File: src/rtl/image_frame_parser_if.sv
// image_frame_parser_if: byte stream in from the UART receiver, framed payload strobes out to storage.
// master: upstream side (drives rx_byte/rx_valid, observes the parser outputs)
// slave:  parser side (consumes rx_byte/rx_valid, drives data_out/data_valid/image_start/
//         image_end/frame_error/char_count)
interface image_frame_parser_if;
    logic [7:0]  rx_byte;
    logic        rx_valid;
    logic [7:0]  data_out;
    logic        data_valid;
    logic        image_start;
    logic        image_end;
    logic        frame_error;
    logic [13:0] char_count;
    modport master (
        output rx_byte, rx_valid,
        input  data_out, data_valid, image_start, image_end, frame_error, char_count
    );
    modport slave (
        input  rx_byte, rx_valid,
        output data_out, data_valid, image_start, image_end, frame_error, char_count
    );
endinterface

File: src/rtl/image_frame_parser.sv
// image_frame_parser: finds the "IMG:" header, forwards base64 payload bytes, closes the frame on LF.
// Ports: clk; reset (synchronous, active-high); bus (slave) carries rx_byte/rx_valid in and
// data_out/data_valid/image_start/image_end/frame_error/char_count out.
module image_frame_parser #(
    parameter int EXPECTED_CHARS = 10240,
    parameter int TIMEOUT_CYCLES = 2700000,
    parameter int END_DELAY      = 32
) (
    input logic                 clk,
    input logic                 reset,
    image_frame_parser_if.slave bus
);
    localparam int DW = $clog2(END_DELAY);
    typedef enum logic [1:0] {HUNT, PAYLOAD, END_WAIT, ERROR_WAIT} state_t;
    state_t        state, state_nx;
    logic [1:0]    hdr_idx, hdr_idx_nx;
    logic [21:0]   timer, timer_nx;
    logic [DW-1:0] dly, dly_nx;
    logic [7:0]    data_out, data_out_nx;
    logic          data_valid, data_valid_nx;
    logic          image_start, image_start_nx;
    logic          image_end, image_end_nx;
    logic          frame_error, frame_error_nx;
    logic [13:0]   char_count, char_count_nx;
    logic [7:0]    hdr_byte;
    logic          is_b64;
    assign hdr_byte = hdr_idx == 2'd0 ? 8'h49 : hdr_idx == 2'd1 ? 8'h4D : hdr_idx == 2'd2 ? 8'h47 : 8'h3A;
    assign is_b64 = (bus.rx_byte >= 8'h41 && bus.rx_byte <= 8'h5A) ||
                    (bus.rx_byte >= 8'h61 && bus.rx_byte <= 8'h7A) ||
                    (bus.rx_byte >= 8'h30 && bus.rx_byte <= 8'h39) ||
                    bus.rx_byte == 8'h2B || bus.rx_byte == 8'h2F || bus.rx_byte == 8'h3D;
    always_ff @(posedge clk) begin
        if (reset) begin
            state       <= HUNT;
            hdr_idx     <= '0;
            timer       <= '0;
            dly         <= '0;
            data_out    <= '0;
            data_valid  <= 1'b0;
            image_start <= 1'b0;
            image_end   <= 1'b0;
            frame_error <= 1'b0;
            char_count  <= '0;
        end else begin
            state       <= state_nx;
            hdr_idx     <= hdr_idx_nx;
            timer       <= timer_nx;
            dly         <= dly_nx;
            data_out    <= data_out_nx;
            data_valid  <= data_valid_nx;
            image_start <= image_start_nx;
            image_end   <= image_end_nx;
            frame_error <= frame_error_nx;
            char_count  <= char_count_nx;
        end
    end
    always_comb begin
        state_nx       = state;
        hdr_idx_nx     = hdr_idx;
        timer_nx       = timer;
        dly_nx         = dly;
        data_out_nx    = data_out;
        data_valid_nx  = 1'b0;
        image_start_nx = 1'b0;
        image_end_nx   = 1'b0;
        frame_error_nx = frame_error;
        char_count_nx  = char_count;
        case (state)
            HUNT: begin
                if (bus.rx_valid) begin
                    if (bus.rx_byte == hdr_byte && hdr_idx == 2'd3) begin
                        image_start_nx = 1'b1;
                        char_count_nx  = '0;
                        frame_error_nx = 1'b0;
                        hdr_idx_nx     = '0;
                        timer_nx       = '0;
                        state_nx       = PAYLOAD;
                    end else if (bus.rx_byte == hdr_byte) begin
                        hdr_idx_nx = hdr_idx + 2'd1;
                    end else begin
                        // a stray 'I' can itself start a fresh header
                        hdr_idx_nx = bus.rx_byte == 8'h49 ? 2'd1 : 2'd0;
                    end
                end
            end
            PAYLOAD: begin
                if (bus.rx_valid) begin
                    timer_nx = '0;
                    if (is_b64) begin
                        data_out_nx   = bus.rx_byte;
                        data_valid_nx = 1'b1;
                        char_count_nx = &char_count ? char_count : char_count + 14'd1;
                    end else if (bus.rx_byte == 8'h0A) begin
                        frame_error_nx = frame_error | (char_count != 14'(EXPECTED_CHARS));
                        dly_nx         = DW'(1);
                        state_nx       = END_WAIT;
                    end else if (bus.rx_byte != 8'h0D) begin
                        frame_error_nx = 1'b1;
                        dly_nx         = DW'(1);
                        state_nx       = ERROR_WAIT;
                    end
                end else if (timer == 22'(TIMEOUT_CYCLES - 1)) begin
                    frame_error_nx = 1'b1;
                    dly_nx         = DW'(1);
                    state_nx       = ERROR_WAIT;
                end else begin
                    timer_nx = timer + 22'd1;
                end
            end
            END_WAIT, ERROR_WAIT: begin
                // the cycle that entered the wait counts as the first of END_DELAY,
                // so image_end lands END_DELAY cycles after the terminating byte
                if (dly == DW'(END_DELAY - 1)) begin
                    image_end_nx = 1'b1;
                    hdr_idx_nx   = '0;
                    state_nx     = HUNT;
                end else begin
                    dly_nx = dly + DW'(1);
                end
            end
        endcase
    end
    assign bus.data_out    = data_out;
    assign bus.data_valid  = data_valid;
    assign bus.image_start = image_start;
    assign bus.image_end   = image_end;
    assign bus.frame_error = frame_error;
    assign bus.char_count  = char_count;
endmodule

File: src/flat_wrapper.sv
// flat-port wrapper written by rule: the top's interface ports become plain ports
module image_frame_parser_flat 
#(
    parameter int EXPECTED_CHARS = 10240,
    parameter int TIMEOUT_CYCLES = 2700000,
    parameter int END_DELAY      = 32
)
  (clk, reset, bus_rx_byte, bus_rx_valid, bus_data_out, bus_data_valid, bus_image_start, bus_image_end, bus_frame_error, bus_char_count);
  image_frame_parser_if bus_i ();
  input logic clk;
  input logic reset;
  input wire logic [$bits(bus_i.rx_byte)-1:0] bus_rx_byte;
  input wire logic [$bits(bus_i.rx_valid)-1:0] bus_rx_valid;
  output wire logic [$bits(bus_i.data_out)-1:0] bus_data_out;
  output wire logic [$bits(bus_i.data_valid)-1:0] bus_data_valid;
  output wire logic [$bits(bus_i.image_start)-1:0] bus_image_start;
  output wire logic [$bits(bus_i.image_end)-1:0] bus_image_end;
  output wire logic [$bits(bus_i.frame_error)-1:0] bus_frame_error;
  output wire logic [$bits(bus_i.char_count)-1:0] bus_char_count;
  assign bus_i.rx_byte = bus_rx_byte;
  assign bus_i.rx_valid = bus_rx_valid;
  assign bus_data_out = bus_i.data_out;
  assign bus_data_valid = bus_i.data_valid;
  assign bus_image_start = bus_i.image_start;
  assign bus_image_end = bus_i.image_end;
  assign bus_frame_error = bus_i.frame_error;
  assign bus_char_count = bus_i.char_count;
  image_frame_parser #(.EXPECTED_CHARS(EXPECTED_CHARS), .TIMEOUT_CYCLES(TIMEOUT_CYCLES), .END_DELAY(END_DELAY)) u_core (.clk(clk), .reset(reset), .bus(bus_i));
endmodule
File: config.mk
export PLATFORM = asap7
export DESIGN_NAME = image_frame_parser_flat
export DESIGN_NICKNAME = d
export VERILOG_FILES = /design/src/rtl/image_frame_parser_if.sv /design/src/rtl/image_frame_parser.sv /design/src/flat_wrapper.sv
export SDC_FILE = /design/constraint.sdc
export NUM_CORES = 1
export LEC_CHECK = 0
export BUFFER_PORTS_ARGS = -buffer_cell BUFx2_ASAP7_75t_R
export CORE_ASPECT_RATIO = 1.1
export CORE_UTILIZATION = 40
export CORNER = WC
export CTS_CLUSTER_DIAMETER = 8
export DETAILED_ROUTE_END_ITERATION = 6
export PLACE_DENSITY_LB_ADDON = 0.08
export SYNTH_ARGS = -nofsm -noshare
export SYNTH_HDL_FRONTEND = slang
export SYNTH_SLANG_ARGS = --single-unit
File: constraint.sdc
# times in ps, capacitances in fF
create_clock -name clk -period 750 [get_ports clk]
set_clock_uncertainty 5 [all_clocks]
set_input_delay 0 -clock clk [delete_from_list [all_inputs] [get_ports clk]]
set_output_delay 0 -clock clk [all_outputs]
set_load 2 [all_outputs]
==> results of run 1 <==
[Yosys cell counts (all sizes together) (9+ instances only)]
library cell	count	area, sq um
OR3	29	2.55
OR5	9	1.09
AND3	22	1.94
DFFHQN	57	16.6
INV	54	2.36
OR2	13	1.14
NOR2	9	0.787
NAND2	24	2.10
OA211	15	1.75
OR4	21	2.22
AO21	31	2.71
OAI21	10	1.17
AOI21	17	1.98
BUF	27	1.98
AND2	19	1.66
[cells in the final DEF, fill, tap and decap left out, types with 4 or more instances in the layout]
master    instances
BUFx2            58
DFFHQNx1         57
INVx1            54
AO21x1           31
OR3x1            28
NAND2x1          24
AND3x1           21
AND2x2           19
AOI21x1          17
OR4x1            16
OA211x2          15
OR2x2            13
OAI21x1          10
NOR2x1            9
BUFx4             9
OA21x2            7
AND5x1            7
OR5x1             6
AND4x1            5
OR4x2             5
XNOR2x1           4
[power by group]
part	switching (mW)	total [mW]	internal, mW
combinational	0.0153	0.0252	0.00941
clock	0.0240	0.0478	0.0237
sequential	0.00163	0.0749	0.0731
[path summary, 6_finish.rpt]
kind / startpoint / endpoint / slack, ps / depth (start not counted)
worst min-delay path: bus_rx_byte[7] / u_core.bus.image_start / 4 / 4
worst min register to register: u_core.dly[4] / u_core.dly[4] / 82 / 1
worst max register to register: u_core.timer[0] / u_core.timer[21] / 109 / 7
worst max-delay path: u_core.timer[0] / u_core.timer[21] / 109 / 7
[critical path: cells and delay by family (launching register included)]
kind	cells	cell delay (ps)
simple gates	6	428
compound gates	1	77
flops	1	108
[routing by layer]
metal	up-vias	GRT usage, %	part of all wire (%)
M5	0	2.56	2.9
M3	136	14.1	49
M7	-	0	0
M1	1459	-	-
M6	0	0	0
M4	33	1.98	5.9
M2	1902	16.2	42
[flip-flops by register name, indices dropped and copies added (netlist names)]
name / count
u_core.state: 2
u_core.bus.char_count: 14
u_core.hdr_idx: 2
u_core.bus.image_end: 1
u_core.dly: 5
u_core.bus.data_valid: 1
u_core.bus.data_out: 8
u_core.bus.image_start: 1
u_core.bus.frame_error: 1
u_core.timer: 22
[cell families after synthesis]
kind of cell / count (synthesis) / share of synthesized area (%)
AO/OA/AOI/OAI: 89 / 20.7
AND/OR/NAND/NOR: 162 / 32.1
flip-flops: 57 / 34.5
adder cells (fa/ha/maj): 1 / 0.272
XOR/XNOR: 10 / 3.48
buffers and inverters: 81 / 9.02
[area by class of cell]
class	instances	area, sq um
Clock buffer	15	1.40
Fill cell	643	64.3
Inverter	54	2.36
Multi-Input combinational cell	262	27.2
Sequential cell	57	16.6
Tap cell	84	2.45
Timing Repair Buffer	53	3.86
[timing repair]
item                      4_1_cts  5_1_grt
hold buffers                   14        0
hold endpoints to repair       20        0
gates resized for setup         0        0
[stage by stage]
stage               instance area (sq um)  std cells  hold WS (ps)
finish                               53.9        525          3.67
floorplan                            48.2        400          10.6
CTS                                  53.9        525          1.39
global route                         53.9        525          1.81
global placement                     51.5        496          61.3
detailed placement                   51.5        496          61.6
==> qor.yml, run 1 <==
outcome: "finished, final reports clean"
worst_slew_pin_slew_ps: 201
place_ws_ps: 108
gp_congestion: 0.528
syn_avg_cell_area_sq_um: 0.120
crit_top_cell: "OR5x2"
netlist_area_sq_um: 48.2
arrival_ps: 703
antenna_left: 0
finalPower_mw: 0.148
drcViolationCount: 0
syn_nets: 411
postCtsSetupRepairBufs: 0
root_buffer: "BUFx4"
numPortBuffers: 36
slowest_stage: "DFFHQNx1"
ys_seq_area_share_pct: 34.5
drt-initial-drc-count: 77
clock.fmax_mhz: 1560
initial_core_util_pct: 40.8
rsz0062_at_grt: "false"
ys_ff_latch: 57
cp.required_ps: 812
finalSetupTns_ps: 0
setup_viol: 0
max_stage_delay_ps: 108
routedWlPerCell_um: 1.82
dieArea_sq_um: 168
postSynth.asyncResetShare_pct: 0
core_sq_um: 118
io_pins: 37
cts_tree: "done"
drive_above_1_share_pct: 32.0
cts_buffers: 9
clk_latency_ps: 88
diodes: 0
hold_viol: 0
synth_cells: 400
worst_slack_ps: 109
vias: 3530
wl_um: 953
ir_drop_mv: 1.07
ys_warn_count: 1
crit_path_max_fanout: 14
die_h_um: 13.5
hold_path_class: "in -> reg"
rows: 42
drv_slew: 0
htree_levels: 3
clk_pin_slew_worst_paths_ps: 28
crit_path_start_kind: "register"
clock_sinks: 57
syn2layout_area_growth_pct: 11.9
grtUsageTotal_pct: 7.14
grt_max_degree: 24
power_density_nw_per_um2: 2740
dr.pass1.iters: 4
yosys_most_used_dff: "DFFHQNx1"
period_share_pct: 85.5
p_leak_nw: 689
grt_pass1_wl_mm: 1.53
dr_wl_m4_um: 56
relSlewSlack_pct: 37.2
nets: 448
crit_chain: "OR5x2 -> OR5x2 -> OR4x2 -> AOI21x1 -> OR5x1 -> OR3x1 -> AND3x2"
dpl.hpwl_um: 686
ys_types: 36
endpoint_kind: "register"
grt_pass1_vias: 3341
utilization_pct: 45.6
critPathKind: "reg -> reg"
viasPerCell: 6.72
wl_m3_um: 469
overflow: 0
die_w_um: 12.5
maxCapViolations: 0
clockBufferDepth: 2
wl_m2_um: 398
fin_crit_ps: 641
Power figures use the tool's default switching activity.
==> inputs of run 2 (changes only) <==
clock period = 819 ps   (was 750 ps; I/O delays follow)
==> run 2 against run 1 <==
Compared with the run above: final cell count fell by 0.38%; setup slack improved by 70 ps; register-to-register slack improved by 70 ps; global-route usage barely moved; combinational power fell by 9.5%; via count fell by 1.2%; wire length fell by 1.6%; die area did not move; first-iteration DRC count rose by 12%; highest routed layer unchanged; largest cell class unchanged; count of clock-buffer cells in the layout fell by 1; power fell by 8.7%.
==> qor.yml, run 2 (synthesized netlist as in run 1, its figures left out) <==
clk_latency_ps: 88  # about the same
p_leak_nw: 688  # -0.20%
r2r_end: "u_core.timer[21]"
initial_core_util_pct: 40.8  # unchanged
overflow: 0  # unchanged
regMostFlops: "u_core.timer"
htree_levels: 3  # unchanged
endpoint: "u_core.timer[21]"
rsz0062_at_grt: "false"
clockBufferDepth: 2  # unchanged
critPathKind: "reg -> reg"
dr.pass1.iters: 4  # unchanged
multi_input_area_sq_um: 27.2  # unchanged
maxCapViolations: 0  # unchanged
hold_path_class: "in -> reg"
outcome: "finished, final reports clean"
diodes: 0  # unchanged
relSlewSlack_pct: 30.0  # -7.1 points
nFillCells: 666  # +3.6%
reg2reg_slack_ps: 178  # +70 ps
vias: 3486  # -1.2%
gp_congestion: 0.523  # -1.0%
fin_crit_ps: 641  # -0.759 ps
worst_slew_pin_slew_ps: 224  # +22.8 ps
core_sq_um: 118  # unchanged
ir_drop_mv: 1.11  # +3.5%
hold_viol: 0  # unchanged
final_area_sq_um: 53.8  # -0.19%
wl_um: 938  # -1.6%
numPortBuffers: 36  # unchanged
layout_common_cells: "DFFHQNx1 (57), BUFx2 (55), INVx1 (54)"
period_share_pct: 78.2  # -7.3 points
nets: 447  # -0.22%
drv_slew: 0  # unchanged
worst_r2r_path_depth: 7  # unchanged
regArea_sq_um: 16.6  # unchanged
crit_start: "u_core.timer[0]"
holdPathStages: 3  # -1
die_w_um: 12.5  # unchanged
largestRegisters: "u_core.timer x22, u_core.bus.char_count x14, u_core.bus.data_out x8"
grt_pass1_wl_mm: 1.54  # +0.26%
power_density_nw_per_um2: 2510  # -8.5%
grt_max_degree: 24  # unchanged
grtUsageTotal_pct: 7.17  # +0.027 points
root_buffer: "BUFx4"
cp.required_ps: 882  # +70 ps
clock_sinks: 57  # unchanged
setup_viol: 0  # unchanged
viasPerCell: 6.67  # -0.87%
placed_area_sq_um: 51.4  # -0.28%
die_h_um: 13.5  # unchanged
drt-initial-drc-count: 86  # +12%
syn2layout_area_growth_pct: 11.7
layout_commonest_cell: "DFFHQNx1"
crit_path_start_kind: "register"
clk_pin_slew_worst_paths_ps: 28  # about the same
arrival_ps: 704  # about the same
dpl.hpwl_um: 665  # -3.1%
routedWlPerCell_um: 1.79  # -1.2%
antenna_left: 0  # unchanged
io_pins: 37  # unchanged
reg2reg_from: "u_core.timer[0]"
cts_tree: "done"
rows: 42  # unchanged
endpoint_kind: "register"
drcViolationCount: 0  # unchanged
cts_buffers: 9  # unchanged
largest_reg_flops: 22  # unchanged
drive_above_1_share_pct: 31.7  # -0.31 points
dieArea_sq_um: 168  # unchanged
grt_pass1_vias: 3407  # +2.0%
finalSetupTns_ps: 0  # unchanged
clock.fmax_mhz: 1560  # +0.12%
crit_path_max_fanout: 14  # unchanged
post_cts_resized: 0  # unchanged
==> run 2: power breakdown <==
group / total, mW / switching, mW / internal, mW
combinational: 0.0228 / 0.0137 / 0.00854
sequential: 0.0689 / 0.00184 / 0.0669
clock: 0.0433 / 0.0217 / 0.0216
==> run 2: cell type report <==
class | instances | share of cell area, %
clock buffer | 14 | 2.55
inverter | 54 | 4.39
multi-input combinational | 262 | 50.6
timing repair buffer | 52 | 7.04
tap | 84 | 4.55
sequential | 57 | 30.9
==> run 2: per-stage QoR <==
| step | power [mW] | setup WS (ps) | hold slack [ps] | instances | util (%) |
|---|---|---|---|---|---|
| detailed placement | 0.0932 | 178 | 61.5 | 494 | 43.4 |
| CTS | 0.136 | 180 | 1.96 | 523 | 45.5 |
| floorplan | 0.0903 | 242 | 10.6 | 400 | - |
| global placement | 0.0931 | 183 | 61.3 | 494 | 43.4 |
| global route | 0.140 | 161 | 1.44 | 523 | 45.5 |
| finish | 0.135 | 178 | 6.92 | 523 | 45.5 |
==> run 2: routing by layer <==
layer	global-route usage, %	wire, um	vias to the layer above
M1	-	-	1457
M2	16.0	389	1854
M3	14.3	460	135
M4	2.06	57	40
M5	2.71	31	0
M6	0	0	0
M7	0	0	-
==> run 2: repair_timing <==
item                      CTS  global route
hold endpoints to repair   22             0
setup buffers               0             0
hold buffers               15             0
==> run 2: worst max-delay path, cell delays in order (launching register included) <==
cell and delay, ps:
DFFHQNx1 107, OR5x2 101, OR5x2 87, OR4x2 82
AOI21x1 79, OR5x1 82, OR3x1 35, AND3x2 40
==> run 2: worst min path at each step <==
stage,start,to,slack (ps)
finish,bus_rx_byte[3],u_core.bus.data_out[3],7
global placement,bus_rx_byte[4],u_core.bus.data_out[4],61
global route,bus_rx_byte[3],u_core.bus.data_out[3],1
detailed placement,bus_rx_byte[4],u_core.bus.data_out[4],62
floorplan,reset,u_core.dly[3],11
CTS,bus_rx_byte[3],u_core.bus.data_out[3],2
==> inputs of run 3 (changes only) <==
clock period = 560 ps   (was 819 ps; I/O delays follow)
==> run 3 against run 2 <==
Compared with the run above: non-clock buffer count grew 40; largest cell class unchanged; final cell count grew 7.8%; combinational power grew 67%; via count grew 5.9%; maximum frequency grew 15%; power grew 51%; die area is the same; worst hold slack gained 1.5 ps.
==> qor.yml, run 3 (synthesized netlist as in run 1, its figures left out) <==
outcome: "finished, final reports clean"
syn2layout_area_growth_pct: 18.4
numPortBuffers: 36  # unchanged
die_w_um: 12.5  # unchanged
clock_sinks: 57  # unchanged
initial_core_util_pct: 40.8  # unchanged
holdPathStages: 4  # +1
clk_pin_slew_worst_paths_ps: 30  # +2 ps
final_area_sq_um: 57.1  # +6.0%
worst_r2r_path_depth: 7  # unchanged
grt_pass1_wl_mm: 1.61  # +4.9%
cp.buffers_inverters: 0  # unchanged
clockBufferDepth: 2  # unchanged
power_density_nw_per_um2: 3570  # +42%
arrival_ps: 623  # -81 ps
crit_path_start_kind: "register"
wl_m2_um: 387  # -0.51%
relSlewSlack_pct: 39.6  # +9.6 points
maxCapViolations: 0  # unchanged
vias: 3693  # +5.9%
htree_levels: 3  # unchanged
reg2reg_from: "u_core.timer[4]"
holdCritStartpoint: "bus_rx_valid"
worst_slew_pin_slew_ps: 193  # -30.7 ps
dpl.hpwl_um: 732  # +10%
gp_congestion: 0.533  # +2.0%
finalSetupTns_ps: 0  # unchanged
nets: 487  # +8.9%
ir_drop_mv: 1.45  # +30%
io_pins: 37  # unchanged
drt-initial-drc-count: 71  # -17%
overflow: 0  # unchanged
cts_tree: "done"
holdPathEnd: "u_core.bus.frame_error"
crit_chain: "OR5x2 -> OR4x1 -> OR5x1 -> OR2x2 -> OR5x1 -> OAI21x1 -> AND3x2"
slowest_stage: "OR5x1"
layout_common_cells: "BUFx2 (87), DFFHQNx1 (57), INVx1 (54)"
dieArea_sq_um: 168  # unchanged
placed_area_sq_um: 53.8  # +4.8%
hold_slack_ps: 8.40  # +1.49 ps
endpoint_kind: "register"
clock.fmax_mhz: 1790  # +15%
critPathKind: "reg -> reg"
crit_path_max_fanout: 4  # -10
viasPerCell: 6.55  # -1.8%
clk_latency_ps: 89  # about the same
routedWlPerCell_um: 1.74  # -2.9%
antenna_left: 0  # unchanged
crit_family: "simple AND/OR/NAND/NOR gates"
layout_commonest_cell: "BUFx2"
largestRegisters: "u_core.timer x22, u_core.bus.char_count x14, u_core.bus.data_out x8"
largest_reg_flops: 22  # unchanged
grtUsageTotal_pct: 7.48  # +0.31 points
fin_crit_ps: 559  # -81.6 ps
dr.pass1.iters: 4  # unchanged
hold_viol: 0  # unchanged
setup_viol: 0  # unchanged
r2r_end: "u_core.timer[21]"
core_sq_um: 118  # unchanged
place_ws_ps: -8.25  # -186 ps
regMostFlops: "u_core.timer"
diodes: 0  # unchanged
p_leak_nw: 757  # +10%
max_stage_delay_ps: 97  # -10 ps
cp.required_ps: 624  # -258 ps
drv_slew: 0  # unchanged
wl_m3_um: 493  # +7.2%
grt_pass1_vias: 3576  # +5.0%
die_h_um: 13.5  # unchanged
drcViolationCount: 0  # unchanged
grt_max_degree: 23  # -4.2%
hold_path_class: "in -> reg"
period_share_pct: 99.8  # +22 points
dr_wl_m4_um: 65  # +14%
wl_um: 982  # +4.7%
root_buffer: "BUFx4"
crit_top_cell: "OR5x1"
rsz0062_at_grt: "true"
cts_buffers: 9  # unchanged
rows: 42  # unchanged
worst_slack_ps: 0.895  # -177 ps
reg2reg_slack_ps: 0.9  # -177 ps
drive_above_1_share_pct: 37.7  # +6.0 points
[run 3: per-stage QoR]
stage	util [%]	cells	power, mW
after CTS	47.9	558	0.205
after detailed placement	45.5	527	0.139
after global placement	45.5	527	0.139
after floorplan	-	400	0.132
final	48.3	564	0.204
after global routing	48.3	564	0.212
[run 3: timing repair]
item / CTS / global route
pin swaps: 3 / 5
hold buffers: 15 / 1
resized for setup: 2 / 0
setup endpoints to repair: 5 / 9
setup buffers: 1 / 5
hold endpoints to repair: 9 / 1
[run 3: worst reg2reg max path: cells and delay by family, from the launching register on]
kind / cells / stage delay [ps]
and+or+nand+nor: 6 / 427
AOI/OAI and AO/OA: 1 / 26
DFF: 1 / 83
[run 3: power breakdown]
| part | switching, mW | internal (mW) | total, mW |
|---|---|---|---|
| Clock | 0.0337 | 0.0326 | 0.0663 |
| Combinational | 0.0218 | 0.0157 | 0.0381 |
| Sequential | 0.00165 | 0.0978 | 0.0996 |
[run 3: how the worst max path moves through the flow]
stage                          startpoint  cells after the start               end
after floorplan           u_core.timer[0]                      8  u_core.timer[17]
after global placement    u_core.timer[3]                      7  u_core.timer[21]
after detailed placement  u_core.timer[4]                      7  u_core.timer[21]
after CTS                 u_core.timer[4]                      8     u_core.dly[4]
after global routing      u_core.timer[4]                      7  u_core.timer[21]
final                     u_core.timer[4]                      7  u_core.timer[21]
[run 3: area by class of cell]
cell class,count,area [sq um]
Fill cell,658,61.1
Multi-Input combinational cell,262,27.2
Sequential cell,57,16.6
Timing Repair Buffer,92,6.91
Tap cell,84,2.45
Inverter,54,2.36
Clock buffer,13,1.34
Clock inverter,2,0.146
[run 3: per-layer routing]
layer  share of wire (%)  GRT usage (%)
M2                    39           16.3
M3                    50           15.2
M4                   6.6           2.01
M5                   3.6           2.98
M6                     0              0
M7                     0              0
